### src/rtl/rf_wb_arbiter.sv
// ============================================================================
// Module   : rf_wb_arbiter
// Brief    : Register-file write-back arbiter. Round-robin by default; define
//            WB_ARB_FIXED_PRIO_EN for fixed priority (index 0 highest).
// Revision : 1.0 - initial release
// ============================================================================
`default_nettype none

module rf_wb_arbiter #(
  parameter int NUM_REQ = 3,
  parameter int CNT_W   = 16
) (
  input  logic                  cpu_clk_50M,
  input  logic                  cpu_rst,
  input  logic [NUM_REQ-1:0]    req_valid,
  input  logic [NUM_REQ*5-1:0]  req_addr,
  input  logic [NUM_REQ*32-1:0] req_data,
  output logic [NUM_REQ-1:0]    req_ready,
  output logic                  rfwe,
  output logic [4:0]            rfwa,
  output logic [31:0]           rfwd,
  output logic [CNT_W-1:0]      conflict_cnt
);

  localparam int PTR_W = $clog2(NUM_REQ);

  logic [PTR_W-1:0]     r_ptr;
  logic                 r_we;
  logic [4:0]           r_wa;
  logic [31:0]          r_wd;
  logic [CNT_W-1:0]     r_cnt;

  logic [NUM_REQ-1:0]   w_rot;
  logic [NUM_REQ-1:0]   w_rot_oh;
  logic                 w_found;
  logic [2*NUM_REQ-1:0] w_gnt2;
  logic [NUM_REQ-1:0]   w_gnt;
  logic                 w_xfer;
  logic                 w_multi;
  logic [4:0]           w_sel_addr;
  logic [31:0]          w_sel_data;
  logic [4:0]           w_addr_arr [NUM_REQ];
  logic [31:0]          w_data_arr [NUM_REQ];

  for (genvar g = 0; g < NUM_REQ; g++) begin : g_unpack
    assign w_addr_arr[g] = req_addr[g*5 +: 5];
    assign w_data_arr[g] = req_data[g*32 +: 32];
  end

  // Rotate valids so the pointer sits at bit 0, pick the lowest set bit,
  // then rotate the one-hot grant back by folding the doubled vector.
  assign w_rot = NUM_REQ'({req_valid, req_valid} >> r_ptr);

  always_comb begin
    w_rot_oh = '0;
    w_found  = 1'b0;
    for (int i = 0; i < NUM_REQ; i++) begin
      if (!w_found && w_rot[i]) begin
        w_rot_oh[i] = 1'b1;
        w_found     = 1'b1;
      end
    end
  end

  assign w_gnt2    = {{NUM_REQ{1'b0}}, w_rot_oh} << r_ptr;
  assign w_gnt     = cpu_rst ? '0 : (w_gnt2[NUM_REQ-1:0] | w_gnt2[2*NUM_REQ-1:NUM_REQ]);
  assign req_ready = w_gnt;
  assign w_xfer    = |(w_gnt & req_valid);
  assign w_multi   = |(req_valid & (req_valid - {{(NUM_REQ-1){1'b0}}, 1'b1}));

  always_comb begin
    w_sel_addr = '0;
    w_sel_data = '0;
    for (int i = 0; i < NUM_REQ; i++) begin
      if (w_gnt[i]) begin
        w_sel_addr = w_addr_arr[i];
        w_sel_data = w_data_arr[i];
      end
    end
  end

`ifndef WB_ARB_FIXED_PRIO_EN
  logic [PTR_W-1:0] w_ptr_nxt;

  always_comb begin
    w_ptr_nxt = r_ptr;
    for (int i = 0; i < NUM_REQ; i++) begin
      if (w_gnt[i]) begin
        w_ptr_nxt = (i == NUM_REQ - 1) ? '0 : PTR_W'(i + 1);
      end
    end
  end
`endif

  always_ff @(posedge cpu_clk_50M) begin
    if (cpu_rst) begin
      r_ptr <= '0;
      r_we  <= 1'b0;
      r_wa  <= '0;
      r_wd  <= '0;
      r_cnt <= '0;
    end else begin
`ifdef WB_ARB_FIXED_PRIO_EN
      r_ptr <= '0;
`else
      r_ptr <= w_ptr_nxt;
`endif
      // Address 0 is a NOP: consumed as a transfer but never written.
      r_we  <= w_xfer && (w_sel_addr != 5'd0);
      r_wa  <= (w_sel_addr != 5'd0) ? w_sel_addr : 5'd0;
      r_wd  <= (w_sel_addr != 5'd0) ? w_sel_data : 32'd0;
      if (w_multi && !(&r_cnt)) begin
        r_cnt <= r_cnt + CNT_W'(1);
      end
    end
  end

  assign rfwe         = r_we;
  assign rfwa         = r_wa;
  assign rfwd         = r_wd;
  assign conflict_cnt = r_cnt;

endmodule

`default_nettype wire

### config.mk
export PLATFORM = ihp-sg13g2
export DESIGN_NAME = rf_wb_arbiter
export DESIGN_NICKNAME = d
export VERILOG_FILES = /design/src/rtl/rf_wb_arbiter.sv
export SDC_FILE = /design/constraint.sdc
export NUM_CORES = 1
export LEC_CHECK = 0
export CAP_MARGIN = 30
export CORE_MARGIN = 20
export CORE_UTILIZATION = 60
export CTS_CLUSTER_DIAMETER = 30
export DETAILED_ROUTE_END_ITERATION = 12
export DONT_BUFFER_PORTS = 1
export GPL_TIMING_DRIVEN = 0
export PLACE_DENSITY = 0.86
export SYNTH_ARGS = -nofsm -noshare
export SYNTH_HDL_FRONTEND = slang
export SYNTH_SLANG_ARGS = --single-unit
export TNS_END_PERCENT = 50
### constraint.sdc
create_clock -name cpu_clk_50M -period 1.61 [get_ports cpu_clk_50M]
set_input_delay 0.2415 -clock cpu_clk_50M [delete_from_list [all_inputs] [get_ports cpu_clk_50M]]
set_output_delay 0.2415 -clock cpu_clk_50M [all_outputs]
set_load 0.05 [all_outputs]
# Word level (Yosys, flattened, before mapping)
# Index checks and enable logic that the tools add are counted.
[word_totals] reg_bits=56 input_bits=116 output_inout_bits=57 word_cells=42
[op_classes] add_sub_neg=2 shift=2 n_mux=13 bitwise=4 reduce_logical=15
[ops] op="2-to-1 mux 32 bit" n=3
[ops] op="adder 16 x 1 -> 16 bit, second input constant" n=1
[ops] op="AND reduction 16 bit" n=1
[ops] op="2-to-1 mux 5 bit" n=3
[ops] op="OR reduction 3 bit" n=3
[ops] op="AND 3 bit" n=2
[ops] op="left shift 3 x 2 -> 6 bit" n=1
[ops] op="right shift 6 x 2 -> 3 bit" n=1
[ops] op="nonzero test 5 bit" n=1
[ops] op="logical AND 1 bit" n=4
[ops] op="2-to-1 mux 1 bit" n=4
[ops] op="2-to-1 mux 2 bit" n=2
[ops] op="OR reduction 2 bit" n=2
[ops] op="zero test 1 bit" n=3
[ops] op="2-to-1 mux 3 bit" n=1
[ops] op="OR 3 bit" n=1
[ops] op="subtractor 3 x 1 -> 3 bit, second input constant" n=1
[ops] op="nonzero test 2 bit" n=1
[ops] op="NOT 1 bit" n=1

# Depth between registers and ports, before layout
# Gate-level depths: netlist of run 1.
[logic_depth] depth_word=17 ltp_mapped=9 depth_no_buf=7

# Worst setup path after synthesis of run 1
# Ideal clock, no wire load.
[synth_timing] path_type="register to register" startpoint="reg r_cnt[1] (netlist: conflict_cnt[1])" endpoint="reg r_cnt[12] (netlist: conflict_cnt[12])" setup_ps=131 arrival_time_ps=1253 required_time_ps=1479 setup_slack_ps=226 stages_incl_launch_ff=7 n_path_buf=0 period_less_slack_ps=1384 path_cell_list="dfrbpq_1 -> and4_1 -> nand4_1 -> nor3_2 -> and3_1 -> a21oi_1 -> nor3_1"
[synth_via] elab_chain_cells=3 elab_cells_between_ends=4 cone_classes="add/sub (1); reduce/logical (3)"
[synth_lines] element="start: declaration" line="31" source="logic [CNT_W-1:0] r_cnt;"
[synth_lines] element="start signal: assignment" line="113" source="r_cnt <= r_cnt + CNT_W'(1);"
[synth_lines] element="parallel branches: the longest is 3 deep, another holds adder 16 x 1 -> 16 bit"
# Parallel ways; which one is timed is not known.
# A chain may end at the register's enable or synchronous reset.

# Worst setup path after layout of run 1
[layout_timing] startpoint="reg r_ptr[1]" endpoint="reg r_wd[10] (netlist: rfwd[10])"
[layout_via] elab_chain_cells=17 elab_cells_between_ends=21 cone_classes="shift (2); mux (11); bitwise (2); reduce/logical (6)"
[layout_lines] element="start: declaration" line="27" source="logic [PTR_W-1:0] r_ptr;"
[layout_lines] element="start signal: assignment" line="106" source="r_ptr <= w_ptr_nxt;"
[layout_lines] element="right shift 6 x 2 -> 3 bit" line="52" source="assign w_rot = NUM_REQ'({req_valid, req_valid} >> r_ptr);"
[layout_lines] element="2-to-1 mux 1 bit" line="58" source="if (!w_found && w_rot[i]) begin"
[layout_lines] element="zero test 1 bit" line="58"
[layout_lines] element="logical AND 1 bit" line="58"
[layout_lines] element="2-to-1 mux 1 bit" line="58"
[layout_lines] element="zero test 1 bit" line="58"
[layout_lines] element="logical AND 1 bit" line="58"
[layout_lines] element="2-to-1 mux 1 bit" line="58"
[layout_lines] element="left shift 3 x 2 -> 6 bit (*)" line="65" source="assign w_gnt2 = {{NUM_REQ{1'b0}}, w_rot_oh} << r_ptr;"
[layout_lines] element="OR 3 bit (*)" line="66" source="assign w_gnt = cpu_rst ? '0 : (w_gnt2[NUM_REQ-1:0] | w_gnt2[2*NUM_REQ-1:NUM_REQ]);"
[layout_lines] element="2-to-1 mux 3 bit (*)" line="66"
[layout_lines] element="2-to-1 mux 5 bit (3 in series)" line="75" source="if (w_gnt[i]) begin"
[layout_lines] element="nonzero test 5 bit" line="111" source="r_wd <= (w_sel_addr != 5'd0) ? w_sel_data : 32'd0;"
[layout_lines] element="NOT 1 bit (no line)"
[layout_lines] element="OR reduction 2 bit (no line)"
[layout_lines] element="end signal: assignment" line="111"
[layout_lines] element="end: declaration" line="30" source="logic [31:0] r_wd;"
# Mark *: on every way between the ends. The rest lies on a longest branch, timed or not.

==> Implementation_results.wiki, run 1 <==
{| class="wikitable"
! Metric !! Value
|-
| Run status || finished, final reports clean
|-
| Data required time of the worst path || between 1.5 and 2 ns
|-
| Count of inserted antenna diode cells || 0
|-
| Core footprint || 0.00785 mm^2
|-
| Clock tree from TritonCTS || done
|-
| Detailed placer's ending HPWL || 10.2 mm
|-
| Critical path launch point || r_ptr[1]
|-
| Switching power of the nets || 646 uW
|-
| Grt peak-use layer || Metal2
|-
| Post-synthesis to final-layout area growth || 16.9%
|-
| Tmin final || about 1.5 ns
|-
| Fraction of Metal3 tracks used by global routing || 13.8%
|-
| Number of distinct library cell variants in the gate-level netlist after synthesis || 31
|-
| Portion of the post-synthesis area used by sequential elements || 55.6%
|-
| Flip-flop and latch count after synthesis || between 50 and 60
|-
| Design internal power || 2350 uW
|-
| Final Slew Violations || 0
|-
| Hold path startpoint || req_data[6]
|-
| Utilization after layout || between 70% and 80%
|-
| Number of well taps || 0
|-
| Cell repeated most along the worst path || sg13g2_buf_4
|-
| Part of the power in combinational logic || 9.9%
|-
| Category of the critical setup timing path || flip-flop to flip-flop
|-
| Synthesized-area fraction occupied by and/or/nand/nor cells || between 10% and 20%
|-
| Synth top area cells || sg13g2_dfrbpq_1 56%, sg13g2_a22oi_1 15%, sg13g2_nand2_1 6.8%
|-
| CP max FO || 8
|-
| Number of detailed-routing iterations run before antenna repair || 4
|-
| Fraction of final layout cells with drive strength greater than 1 || 11.9%
|-
| Routed wire length on Metal3 || about 5.1 mm
|-
| Transition time at the pin with the least slew margin || 0.319 ns
|-
| Startpoint types || flip-flop
|-
| Number of sinks driven by the clock tree || 56
|-
| Number of global-route vias before repair || 2332
|-
| Crit path setup slack, layout || 0.0765 ns
|-
| Total vias in the final route || 2363
|-
| Total power divided by cell area || 519 mW/mm^2
|-
| Drt initial violations || approximately 290
|-
| Post-synthesis share of cell area spent on xor and xnor gates || 3.83%
|-
| Post-synthesis area per instance || 17.9 um^2
|-
| Gate Count Post-Synth || 276
|-
| GRT Metal4 Usage || 0.439%
|-
| Initial Utilization || 62.9%
|-
| Max-Slew Margin vs Limit || 87.3%
|-
| List of cells traversed by the critical path || and2_1 > a221oi_1 > buf_4 > buf_4 > a22oi_1 > and4_1 > buf_2 > buf_2 > buf_4 > a22oi_1
|-
| Endpoints failing setup || 0
|-
| H-tree depth || 3
|-
| Global-route wire length before repair || 17.7 mm
|-
| Share of power burned in the clock network || around 16%
|-
| Clock latency of the later-clocked register in the worst-skew pair || 0.23 ns
|-
| Arrival @ worst endpoint || ~1.6 ns
|-
| Library cell used as clock root buffer || sg13g2_buf_4
|-
| Post-route clock skew || roughly 0.0088 ns
|-
| Synth warnings || 1
|-
| Chip Height || 131 um
|-
| Combinational family with the most area after synthesis || compound AO/OA/AOI/OAI gates
|-
| Number of antenna violations at the first check in global routing || 0
|-
| Total number of nets in the final design || roughly 490
|-
| Number of buffers inserted during clock tree synthesis || 9
|-
| Cell row count || 23
|-
| Number of port buffers || 0
|-
| Die outline width || roughly 130 um
|-
| Hold violation total from the final report || 0
|-
| Clock-pin transition on the worst setup and hold timing paths || 0.05 ns
|-
| Final period util || about 95%
|-
| Number of max-fanout violations in the final report || 0
|-
| Largest net degree at the start of global routing || 9
|-
| Total Routing Usage GR || around a tenth
|-
| I/O Pins || 173
|-
| Class of the worst hold path || input port to flip-flop
|-
| Metal4 WL post-DR || 775 um
|-
| Switching Share || 21.6%
|-
| Post-route DRC || 0
|-
| Number of buffers and inverters on the critical path || 5
|-
| Number of buffers added to fix hold violations after cts || 0
|-
| Largest stage delay, worst path || 0.22 ns
|-
| Post-synthesis cell area || 0.00493 mm^2
|-
| Overall routed net length || 12.3 mm
|-
| Filler Cells Inserted || roughly 360
|-
| Final RePlAce weighted congestion || 0.647
|-
| Area share of the largest cell type after synthesis || 55.6%
|-
| Leftover overflow at the end of global routing || 0
|-
| Commonest cells after routing, fill and taps aside || 70 x sg13g2_a22oi_1, 56 x sg13g2_tiehi, 53 x sg13g2_dfrbpq_1, 46 x sg13g2_nand2_1, 25 x sg13g2_buf_1
|-
| Compound-Gate Fraction of Synth Area || 18.6%
|-
| Critical-path top delay cell || sg13g2_dfrbpq_2
|-
| Metal2 track utilization from global routing || 25.8%
|-
| Antenna violation net count after detailed routing || 0
|-
| Share of synthesized area spent on multiplexers || 0%
|-
| Commonest non-fill, non-tap cell in the layout || sg13g2_a22oi_1
|-
| Startpoint of the worst register-to-register path || r_ptr[1]
|-
| Leak || 0.158 uW
|-
| Cell type contributing the most total cell area after synthesis || sg13g2_dfrbpq_1
|-
| Placement-stage worst setup slack || -0.426 ns
|-
| Clock buffer depth || 2
|-
| Post-detailed-route wirelength per cell || 33.3 um
|-
| Power share of the sequential group || 74.1%
|-
| Worst voltage drop across the vdd grid || 5.44 mV
|-
| Max-capacitance violation count || 0
|-
| Fmax || 0.652 GHz
|-
| Mean number of vias per cell || 6.39
|-
| Largest delay share family, worst path || buffers and inverters
|-
| Capturing element type of the critical path || flip-flop
|-
| Die Outline Area || 0.0171 mm^2
|-
| Length of routed wiring on Metal2 || 6.31 mm
|}
timing repair:
action | 4_1_cts | 5_1_grt
setup buffers | 3 | 8
resized for setup | 9 | 12
endpoints found under the setup margin | 34 | 33
pin swaps | 4 | 5
endpoints found under the hold margin | 0 | 0
per-layer routing:
metal / vias up / part of all wire (%)
Metal1: 1181 / -
Metal2: 1071 / 51
Metal3: 107 / 42
Metal4: 4 / 6.3
Metal5: - / 0.71
power groups by stage:
| stage | Sequential, uW | Combinational [uW] | Clock [uW] |
|---|---|---|---|
| global route | 2220 | 323 | 535 |
| finish | 2220 | 296 | 479 |
| detailed placement | 2240 | 259 | 0 |
| CTS | 2220 | 276 | 489 |
| floorplan | 2220 | 197 | 0 |
| global placement | 2240 | 231 | 0 |
synthesized netlist by cell type (all sizes together):
cell	n
and3	2
tiehi	1
and2	2
o21ai	6
xor2	8
nor3	6
a21oi	4
nand4	5
a22oi	70
dlygate4sd2	2
xnor2	5
or2	2
and4	3
nand2	46
nor2b	1
nand3	5
nand2b	2
nor2	18
a221oi	2
dfrbpq	56
buf	18
inv	9
a21o	3
final cells by class:
type	instances	area (um^2)	share of cell area [%]
tie cells	56	406	7.05
multi-input cells	190	1890	32.8
inverters	9	52.6	0.913
repair buffers	30	288	5.00
plain buffers	20	247	4.28
clock buffers	9	131	2.27
flip-flops and latches	56	2750	47.7
registers in the layout (all words and copies together), names as in the netlist:
| signal | count |
|---|---|
| r_ptr | 2 |
| rfwd | 32 |
| rfwa | 5 |
| conflict_cnt | 16 |
| rfwe | 1 |
metrics by stage:
stage	TNS, ns	cells	cell area (um^2)	total power [uW]	hold slack (ns)
floorplan	0	331	5330	2420	0.345
global placement	0	331	5330	2470	0.347
detailed placement	-11.41	350	5470	2500	0.351
CTS	0	362	5660	2980	0.0977
global route	-0.128	370	5770	3080	0.0907
finish	0	370	5770	2990	0.109
worst paths after layout:
path / to / slack (ns) / depth (start not counted)
setup / recovery: rfwd[10] / 0.08 / 10
hold / removal: rfwd[6] / 0.11 / 2
setup reg to reg: rfwd[10] / 0.08 / 10
hold reg to reg: r_ptr[0] / 0.41 / 2
kinds of logic after synthesis:
family / after synthesis
AND/OR/NAND/NOR: 92
flip-flops: 56
AO/OA/AOI/OAI: 85
other: 1
buffers and inverters: 29
XOR/XNOR: 13
No activity file was read; power rests on OpenSTA's default activity.
==> run 2: changes to the inputs <==
CORE_UTILIZATION = 45   (was 60)
PLACE_DENSITY = 0.68   (was 0.86)
==> Implementation_results.wiki, run 2 (synthesized netlist as in run 1, its figures left out) <==
{| class="wikitable"
! Metric !! Value
|-
| Fmax || 0.653 GHz (was 0.652 GHz)
|-
| Initial Utilization || 48.2% (was 62.9%)
|-
| Max-Slew Margin vs Limit || 87.1% (was 87.3%)
|-
| Placed Area || 0.00547 mm^2 (unchanged)
|-
| Total vias in the final route || 2245 (was 2363)
|-
| WHS Endpoint || rfwd[3] (was rfwd[6])
|-
| Startpoint of the worst register-to-register path || r_ptr[1] (unchanged)
|-
| Capturing element type of the critical path || output pin (was flip-flop)
|-
| Post-synthesis to final-layout area growth || 17.4% (was 16.9%)
|-
| Fraction of final layout cells with drive strength greater than 1 || 12.4% (was 11.9%)
|-
| Category of the critical setup timing path || flip-flop to output pin (was flip-flop to flip-flop)
|-
| Utilization after layout || 56.6% (was 73.5%)
|-
| Placed cells || 350 (unchanged)
|-
| RR Endpoint || rfwd[11] (was rfwd[10])
|-
| Final RePlAce weighted congestion || 0.636 (was 0.647)
|-
| Total Routing Usage GR || 7.78% (was 9.58%)
|-
| Number of detailed-routing iterations run before antenna repair || 4 (unchanged)
|-
| Chip Height || 145 um (was 131 um)
|-
| Final period util || 95.1% (was 95.3%)
|-
| Startpoint types || flip-flop (unchanged)
|-
| Core footprint || 0.0102 mm^2 (was 0.00785 mm^2)
|-
| Commonest non-fill, non-tap cell in the layout || sg13g2_a22oi_1 (unchanged)
|-
| Leak || 0.300 uW (was 0.158 uW)
|-
| Antenna violation net count after detailed routing || 0 (unchanged)
|-
| Hold violation total from the final report || 0 (unchanged)
|-
| Number of sinks driven by the clock tree || 56 (unchanged)
|-
| Flip-flop count of the largest register, all copies and words added || 32 (unchanged)
|-
| Library cell used as clock root buffer || sg13g2_buf_4 (unchanged)
|-
| I/O Pins || 173 (unchanged)
|-
| Layout Cells excl Fill || 370 (unchanged)
|-
| Worst voltage drop across the vdd grid || 5.67 mV (was 5.44 mV)
|-
| Detailed placer's ending HPWL || 10.4 mm (was 10.2 mm)
|-
| Tmin final || 1.53 ns (about the same)
|-
| Post-route clock skew || 0.00538 ns (was 0.00884 ns)
|-
| Final Slew Violations || 0 (unchanged)
|-
| Post-detailed-route wirelength per cell || 33.0 um (was 33.3 um)
|-
| Number of buffers inserted during clock tree synthesis || 9 (unchanged)
|-
| Worst-case register-to-register setup slack || 0.09 ns (was 0.08 ns)
|-
| Endpoints failing setup || 0 (unchanged)
|-
| Total power divided by cell area || 517 mW/mm^2 (was 519 mW/mm^2)
|-
| Drt initial violations || 149 (was 286)
|-
| Setup tns final || 0 ns (unchanged)
|-
| Hold Path Depth || 2 (unchanged)
|-
| Cell row count || 26 (was 23)
|-
| Max-capacitance violation count || 0 (unchanged)
|-
| CP max FO || 8 (unchanged)
|-
| Grt peak-use layer || Metal2 (unchanged)
|-
| GRT Metal4 Usage || 0% (was 0.439%)
|-
| Hold path startpoint || req_data[3] (was req_data[6])
|-
| Depth of the worst register-to-register path || 10 (unchanged)
|-
| H-tree depth || 3 (unchanged)
|-
| Class of the worst hold path || input port to flip-flop (unchanged)
|-
| Clock tree from TritonCTS || done (unchanged)
|-
| Transition time at the pin with the least slew margin || 0.324 ns (was 0.319 ns)
|-
| Run status || finished, final reports clean (unchanged)
|-
| Data required time of the worst path || 1.37 ns (was 1.70 ns)
|-
| Clock-pin transition on the worst setup and hold timing paths || 0.05 ns (about the same)
|-
| Overall routed net length || 12.2 mm (was 12.3 mm)
|-
| Leftover overflow at the end of global routing || 0 (unchanged)
|-
| Number of well taps || 0 (unchanged)
|-
| Number of global-route vias before repair || 2260 (was 2332)
|-
| Die outline width || 145 um (was 131 um)
|-
| Number of max-fanout violations in the final report || 0 (unchanged)
|-
| Total number of nets in the final design || 488 (unchanged)
|-
| Fraction of Metal3 tracks used by global routing || 12.5% (was 13.8%)
|-
| Die Outline Area || 0.0209 mm^2 (was 0.0171 mm^2)
|-
| Global-route wire length before repair || 17.5 mm (was 17.7 mm)
|-
| Number of antenna violations at the first check in global routing || 0 (unchanged)
|-
| Largest net degree at the start of global routing || 9 (unchanged)
|-
| Overall power || 2990 uW (about the same)
|-
| Final cell area excluding filler cells || 0.00579 mm^2 (was 0.00577 mm^2)
|-
| Clock latency of the later-clocked register in the worst-skew pair || 0.23 ns (about the same)
|-
| Arrival @ worst endpoint || 1.29 ns (was 1.63 ns)
|-
| Post-route DRC || 0 (unchanged)
|-
| Number of port buffers || 0 (unchanged)
|-
| Clock buffer depth || 2 (unchanged)
|-
| Metal2 track utilization from global routing || 19.4% (was 25.8%)
|-
| Mean number of vias per cell || 6.07 (was 6.39)
|-
| Commonest cells after routing, fill and taps aside || 70 x sg13g2_a22oi_1, 56 x sg13g2_tiehi, 50 x sg13g2_dfrbpq_1, 46 x sg13g2_nand2_1, 26 x sg13g2_buf_1 (was 70 x sg13g2_a22oi_1, 56 x sg13g2_tiehi, 53 x sg13g2_dfrbpq_1, 46 x sg13g2_nand2_1, 25 x sg13g2_buf_1)
|-
| Count of inserted antenna diode cells || 0 (unchanged)
|}
## run 2: changes by cell type in the layout (fill, tap and decap cells not counted)
cell	delta
sg13g2_and2_1	-1
sg13g2_and2_2	+1
sg13g2_inv_2	-1
sg13g2_buf_8	+2
sg13g2_buf_2	-2
sg13g2_buf_4	-1
sg13g2_buf_1	+1
sg13g2_dfrbpq_1	-3
sg13g2_inv_1	+1
sg13g2_dfrbpq_2	+3
## run 2: layout make-up
| class | count | area [um^2] |
|---|---|---|
| fill | 582 | 4440 |
| sequential | 56 | 2750 |
| buffer | 20 | 247 |
| tie | 56 | 406 |
| inverter | 9 | 50.8 |
| timing repair buffer | 30 | 310 |
| clock buffer | 9 | 131 |
| multi-input combinational | 190 | 1890 |
## run 2: layer usage
| metal | routed length, um | vias to the layer above |
|---|---|---|
| Metal2 | 6230 | 1019 |
| Metal1 | - | 1183 |
| Metal3 | 5710 | 43 |
| Metal5 | 0 | - |
| Metal4 | 251 | 0 |
## run 2: repair_timing
action                                  CTS  global route
pin swaps                                 4            10
hold buffers                              0             0
resized for setup                        12            16
endpoints found under the setup margin   35            38
hold endpoints to repair                  0             0
setup buffers                             5             6
## run 2: per-stage QoR
| stage | hold WS [ns] | setup WS (ns) |
|---|---|---|
| 2_1_floorplan | 0.345 | 0.226 |
| 3_3_place_gp | 0.347 | 0.0323 |
| 3_5_place_dp | 0.351 | -0.488 |
| 4_1_cts | 0.0996 | 0.00428 |
| 5_1_grt | 0.0879 | -0.0144 |
| 6_report | 0.111 | 0.0794 |
## run 2: how the worst max path moves through the flow
stage	from	end	slack [ns]	cells after the start
floorplan	conflict_cnt[1]	conflict_cnt[12]	0.23	6
global placement	r_ptr[1]	rfwd[23]	0.03	8
detailed placement	cpu_rst	rfwd[11]	-0.49	12
CTS	r_ptr[1]	rfwd[11]	0.004	11
global route	r_ptr[1]	req_ready[0]	-0.01	6
finish	r_ptr[1]	req_ready[0]	0.08	6
## run 2: critical path: stages, from the launching register on
cell and delay [ns]:
sg13g2_dfrbpq_2 0.22, sg13g2_and2_2 0.10, sg13g2_a221oi_1 0.20, sg13g2_buf_4 0.16, sg13g2_buf_8 0.08, sg13g2_buf_1 0.09
sg13g2_buf_2 0.20
## run 2: power breakdown
group          internal, uW  switching [uW]
combinational           137             165
clock                   206             269
sequential             2010             205
total                  2360             638
==> run 3: changes to the inputs <==
CORE_UTILIZATION = 61   (was 45)
PLACE_DENSITY = 0.87   (was 0.68)
clock period = 1.6 ns   (was 1.61 ns; I/O delays follow)
==> Implementation_results.wiki, run 3 (synthesized netlist as in run 1, its figures left out) <==
{| class="wikitable"
! Metric !! Value
|-
| Flip-flop count of the largest register, all copies and words added || 32 (unchanged)
|-
| Arrival @ worst endpoint || 1.60 ns (was 1.29 ns)
|-
| Clock buffer depth || 2 (unchanged)
|-
| Post-detailed-route wirelength per cell || 32.7 um (was 33.0 um)
|-
| Clock latency of the later-clocked register in the worst-skew pair || 0.23 ns (about the same)
|-
| Tmin final || 1.51 ns
|-
| Post-route clock skew || 0.00297 ns (was 0.00538 ns)
|-
| Startpoint types || flip-flop (unchanged)
|-
| Number of buffers inserted during clock tree synthesis || 9 (unchanged)
|-
| Power share of the sequential group || 74.2% (was 74.0%)
|-
| Cell repeated most along the worst path || sg13g2_buf_4
|-
| Final period util || 94.6%
|-
| Data required time of the worst path || 1.69 ns (was 1.37 ns)
|-
| Switching Share || 21.4% (was 21.3%)
|-
| Number of well taps || 0 (unchanged)
|-
| Capturing element type of the critical path || flip-flop (was output pin)
|-
| Length of routed wiring on Metal2 || 6.62 mm (was 6.23 mm)
|-
| Worst voltage drop across the vdd grid || 5.59 mV (was 5.67 mV)
|-
| Transition time at the pin with the least slew margin || 0.316 ns (was 0.324 ns)
|-
| Library cell used as clock root buffer || sg13g2_buf_4 (unchanged)
|-
| Post-route DRC || 0 (unchanged)
|-
| Part of the power in combinational logic || 10.0% (was 10.1%)
|-
| Placed cells || 350 (unchanged)
|-
| Global-route wire length before repair || 17.4 mm (was 17.5 mm)
|-
| List of cells traversed by the critical path || and2_1 > a221oi_1 > buf_4 > buf_4 > a22oi_1 > o21ai_1 > nor3_2 > buf_8 > buf_8 > buf_4 > a22oi_1 (was and2_2 > a221oi_1 > buf_4 > buf_8 > buf_1 > buf_2)
|-
| Detailed placer's ending HPWL || 10.1 mm (was 10.4 mm)
|-
| Initial Utilization || 63.2% (was 48.2%)
|-
| Total Routing Usage GR || 9.52% (was 7.78%)
|-
| Final Slew Violations || 0 (unchanged)
|-
| Die Outline Area || 0.0169 mm^2 (was 0.0209 mm^2)
|-
| Worst-case register-to-register setup slack || 0.09 ns (about the same)
|-
| Overall routed net length || 12.1 mm (was 12.2 mm)
|-
| Share of power burned in the clock network || 15.9% (about the same)
|-
| Hold violation total from the final report || 0 (unchanged)
|-
| Largest net degree at the start of global routing || 9 (unchanged)
|-
| Drt initial violations || 244 (was 149)
|-
| Routed wire length on Metal3 || 4.94 mm (was 5.71 mm)
|-
| Endpoints failing setup || 0 (unchanged)
|-
| Max-Slew Margin vs Limit || 87.4% (was 87.1%)
|-
| Mean number of vias per cell || 6.49 (was 6.07)
|-
| Number of antenna violations at the first check in global routing || 0 (unchanged)
|-
| Fraction of final layout cells with drive strength greater than 1 || 13.0% (was 12.4%)
|-
| Leak || 0.158 uW (was 0.300 uW)
|-
| Chip Height || 130 um (was 145 um)
|-
| I/O Pins || 173 (unchanged)
|-
| Antenna violation net count after detailed routing || 0 (unchanged)
|-
| Max-capacitance violation count || 0 (unchanged)
|-
| Total vias in the final route || 2400 (was 2245)
|-
| Commonest cells after routing, fill and taps aside || 70 x sg13g2_a22oi_1, 56 x sg13g2_tiehi, 49 x sg13g2_dfrbpq_1, 46 x sg13g2_nand2_1, 25 x sg13g2_buf_1 (was 70 x sg13g2_a22oi_1, 56 x sg13g2_tiehi, 50 x sg13g2_dfrbpq_1, 46 x sg13g2_nand2_1, 26 x sg13g2_buf_1)
|-
| Run status || finished, final reports clean (unchanged)
|-
| Largest delay share family, worst path || buffers and inverters (unchanged)
|-
| Number of buffers added to fix hold violations after cts || 0 (unchanged)
|-
| Leftover overflow at the end of global routing || 0 (unchanged)
|-
| Post-synthesis to final-layout area growth || 17.3% (was 17.4%)
|-
| Number of max-fanout violations in the final report || 0 (unchanged)
|-
| Category of the critical setup timing path || flip-flop to flip-flop (was flip-flop to output pin)
|-
| Count of inserted antenna diode cells || 0 (unchanged)
|-
| Crit path setup slack, layout || 0.0861 ns (was 0.0794 ns)
|-
| Cell row count || 23 (was 26)
|-
| Total power divided by cell area || 520 mW/mm^2 (was 517 mW/mm^2)
|-
| Number of detailed-routing iterations run before antenna repair || 4 (unchanged)
|-
| Design internal power || 2370 uW (was 2360 uW)
|-
| Largest stage delay, worst path || 0.22 ns (about the same)
|-
| H-tree depth || 3 (unchanged)
|-
| Class of the worst hold path || input port to flip-flop (unchanged)
|-
| Clock tree from TritonCTS || done (unchanged)
|-
| Critical-path top delay cell || sg13g2_dfrbpq_2 (unchanged)
|-
| Metal4 WL post-DR || 537 um (was 251 um)
|-
| Worst slack on hold paths || 0.114 ns (was 0.111 ns)
|-
| Top routing layer in use || Metal4 (unchanged)
|-
| Placement-stage worst setup slack || -0.486 ns (was -0.488 ns)
|-
| Switching power of the nets || 643 uW (was 638 uW)
|-
| Core footprint || 0.00780 mm^2 (was 0.0102 mm^2)
|-
| Number of global-route vias before repair || 2288 (was 2260)
|-
| Number of port buffers || 0 (unchanged)
|-
| Final RePlAce weighted congestion || 0.634 (was 0.636)
|-
| Die outline width || 130 um (was 145 um)
|-
| CP max FO || 8 (unchanged)
|-
| Clock-pin transition on the worst setup and hold timing paths || 0.05 ns (about the same)
|-
| Total number of nets in the final design || 488 (unchanged)
|-
| Number of buffers and inverters on the critical path || 5 (was 4)
|-
| Fmax || 0.661 GHz
|-
| Commonest non-fill, non-tap cell in the layout || sg13g2_a22oi_1 (unchanged)
|-
| Layout Cells excl Fill || 370 (unchanged)
|-
| Number of sinks driven by the clock tree || 56 (unchanged)
|}
run 3: stage by stage:
step	setup TNS [ns]	power [uW]	util, %	instance area, um^2
global placement	0	2490	68.3	5330
finish	0	3010	74.1	5790
CTS	0	3010	72.9	5690
global route	-0.00380	3100	74.1	5790
detailed placement	-13.34	2520	70.1	5470
floorplan	0	2430	-	5330
run 3: final timing paths:
path / from / depth (start not counted) / to
setup reg to reg: r_ptr[1] / 11 / rfwd[20]
setup / recovery: r_ptr[1] / 11 / rfwd[20]
hold reg to reg: r_ptr[0] / 2 / r_ptr[0]
hold / removal: req_data[31] / 2 / rfwd[31]
run 3: power groups by stage:
| stage | sequential [uW] | combinational (uW) | clock [uW] |
|---|---|---|---|
| 3_5_place_dp | 2260 | 259 | 0 |
| 6_report | 2230 | 300 | 478 |
| 2_1_floorplan | 2230 | 198 | 0 |
| 5_1_grt | 2240 | 326 | 533 |
| 4_1_cts | 2230 | 280 | 491 |
| 3_3_place_gp | 2260 | 233 | 0 |
run 3: final cells by class:
cell class              count  area, um^2
repair buffers             30         299
multi-input cells         190        1890
inverters                   9        52.6
plain buffers              20         250
fillers                   331        2020
clock buffers               9         131
flip-flops and latches     56        2760
tie cells                  56         406
run 3: per-layer routing:
metal / vias to the layer above / GRT usage, %
Metal1: 1178 / -
Metal2: 1117 / 26.5
Metal3: 105 / 13.1
Metal4: 0 / 0.332
Metal5: - / 0
run 3: worst register-to-register path, delay by kind of cell, from the launching register on:
family                 cells  stage delay (ns)
flip-flops                 1             0.22
AO/OA/AOI/OAI              4             0.47
AND/OR/NAND/NOR            2             0.16
buffers and inverters      5             0.52
run 3: what timing repair did:
action                                  CTS  global route
endpoints found under the setup margin   40            33
cloned                                    0             0
setup buffers                             6             5
endpoints found under the hold margin     0             0
resized for setup                        15            12
pin swaps                                 4             6
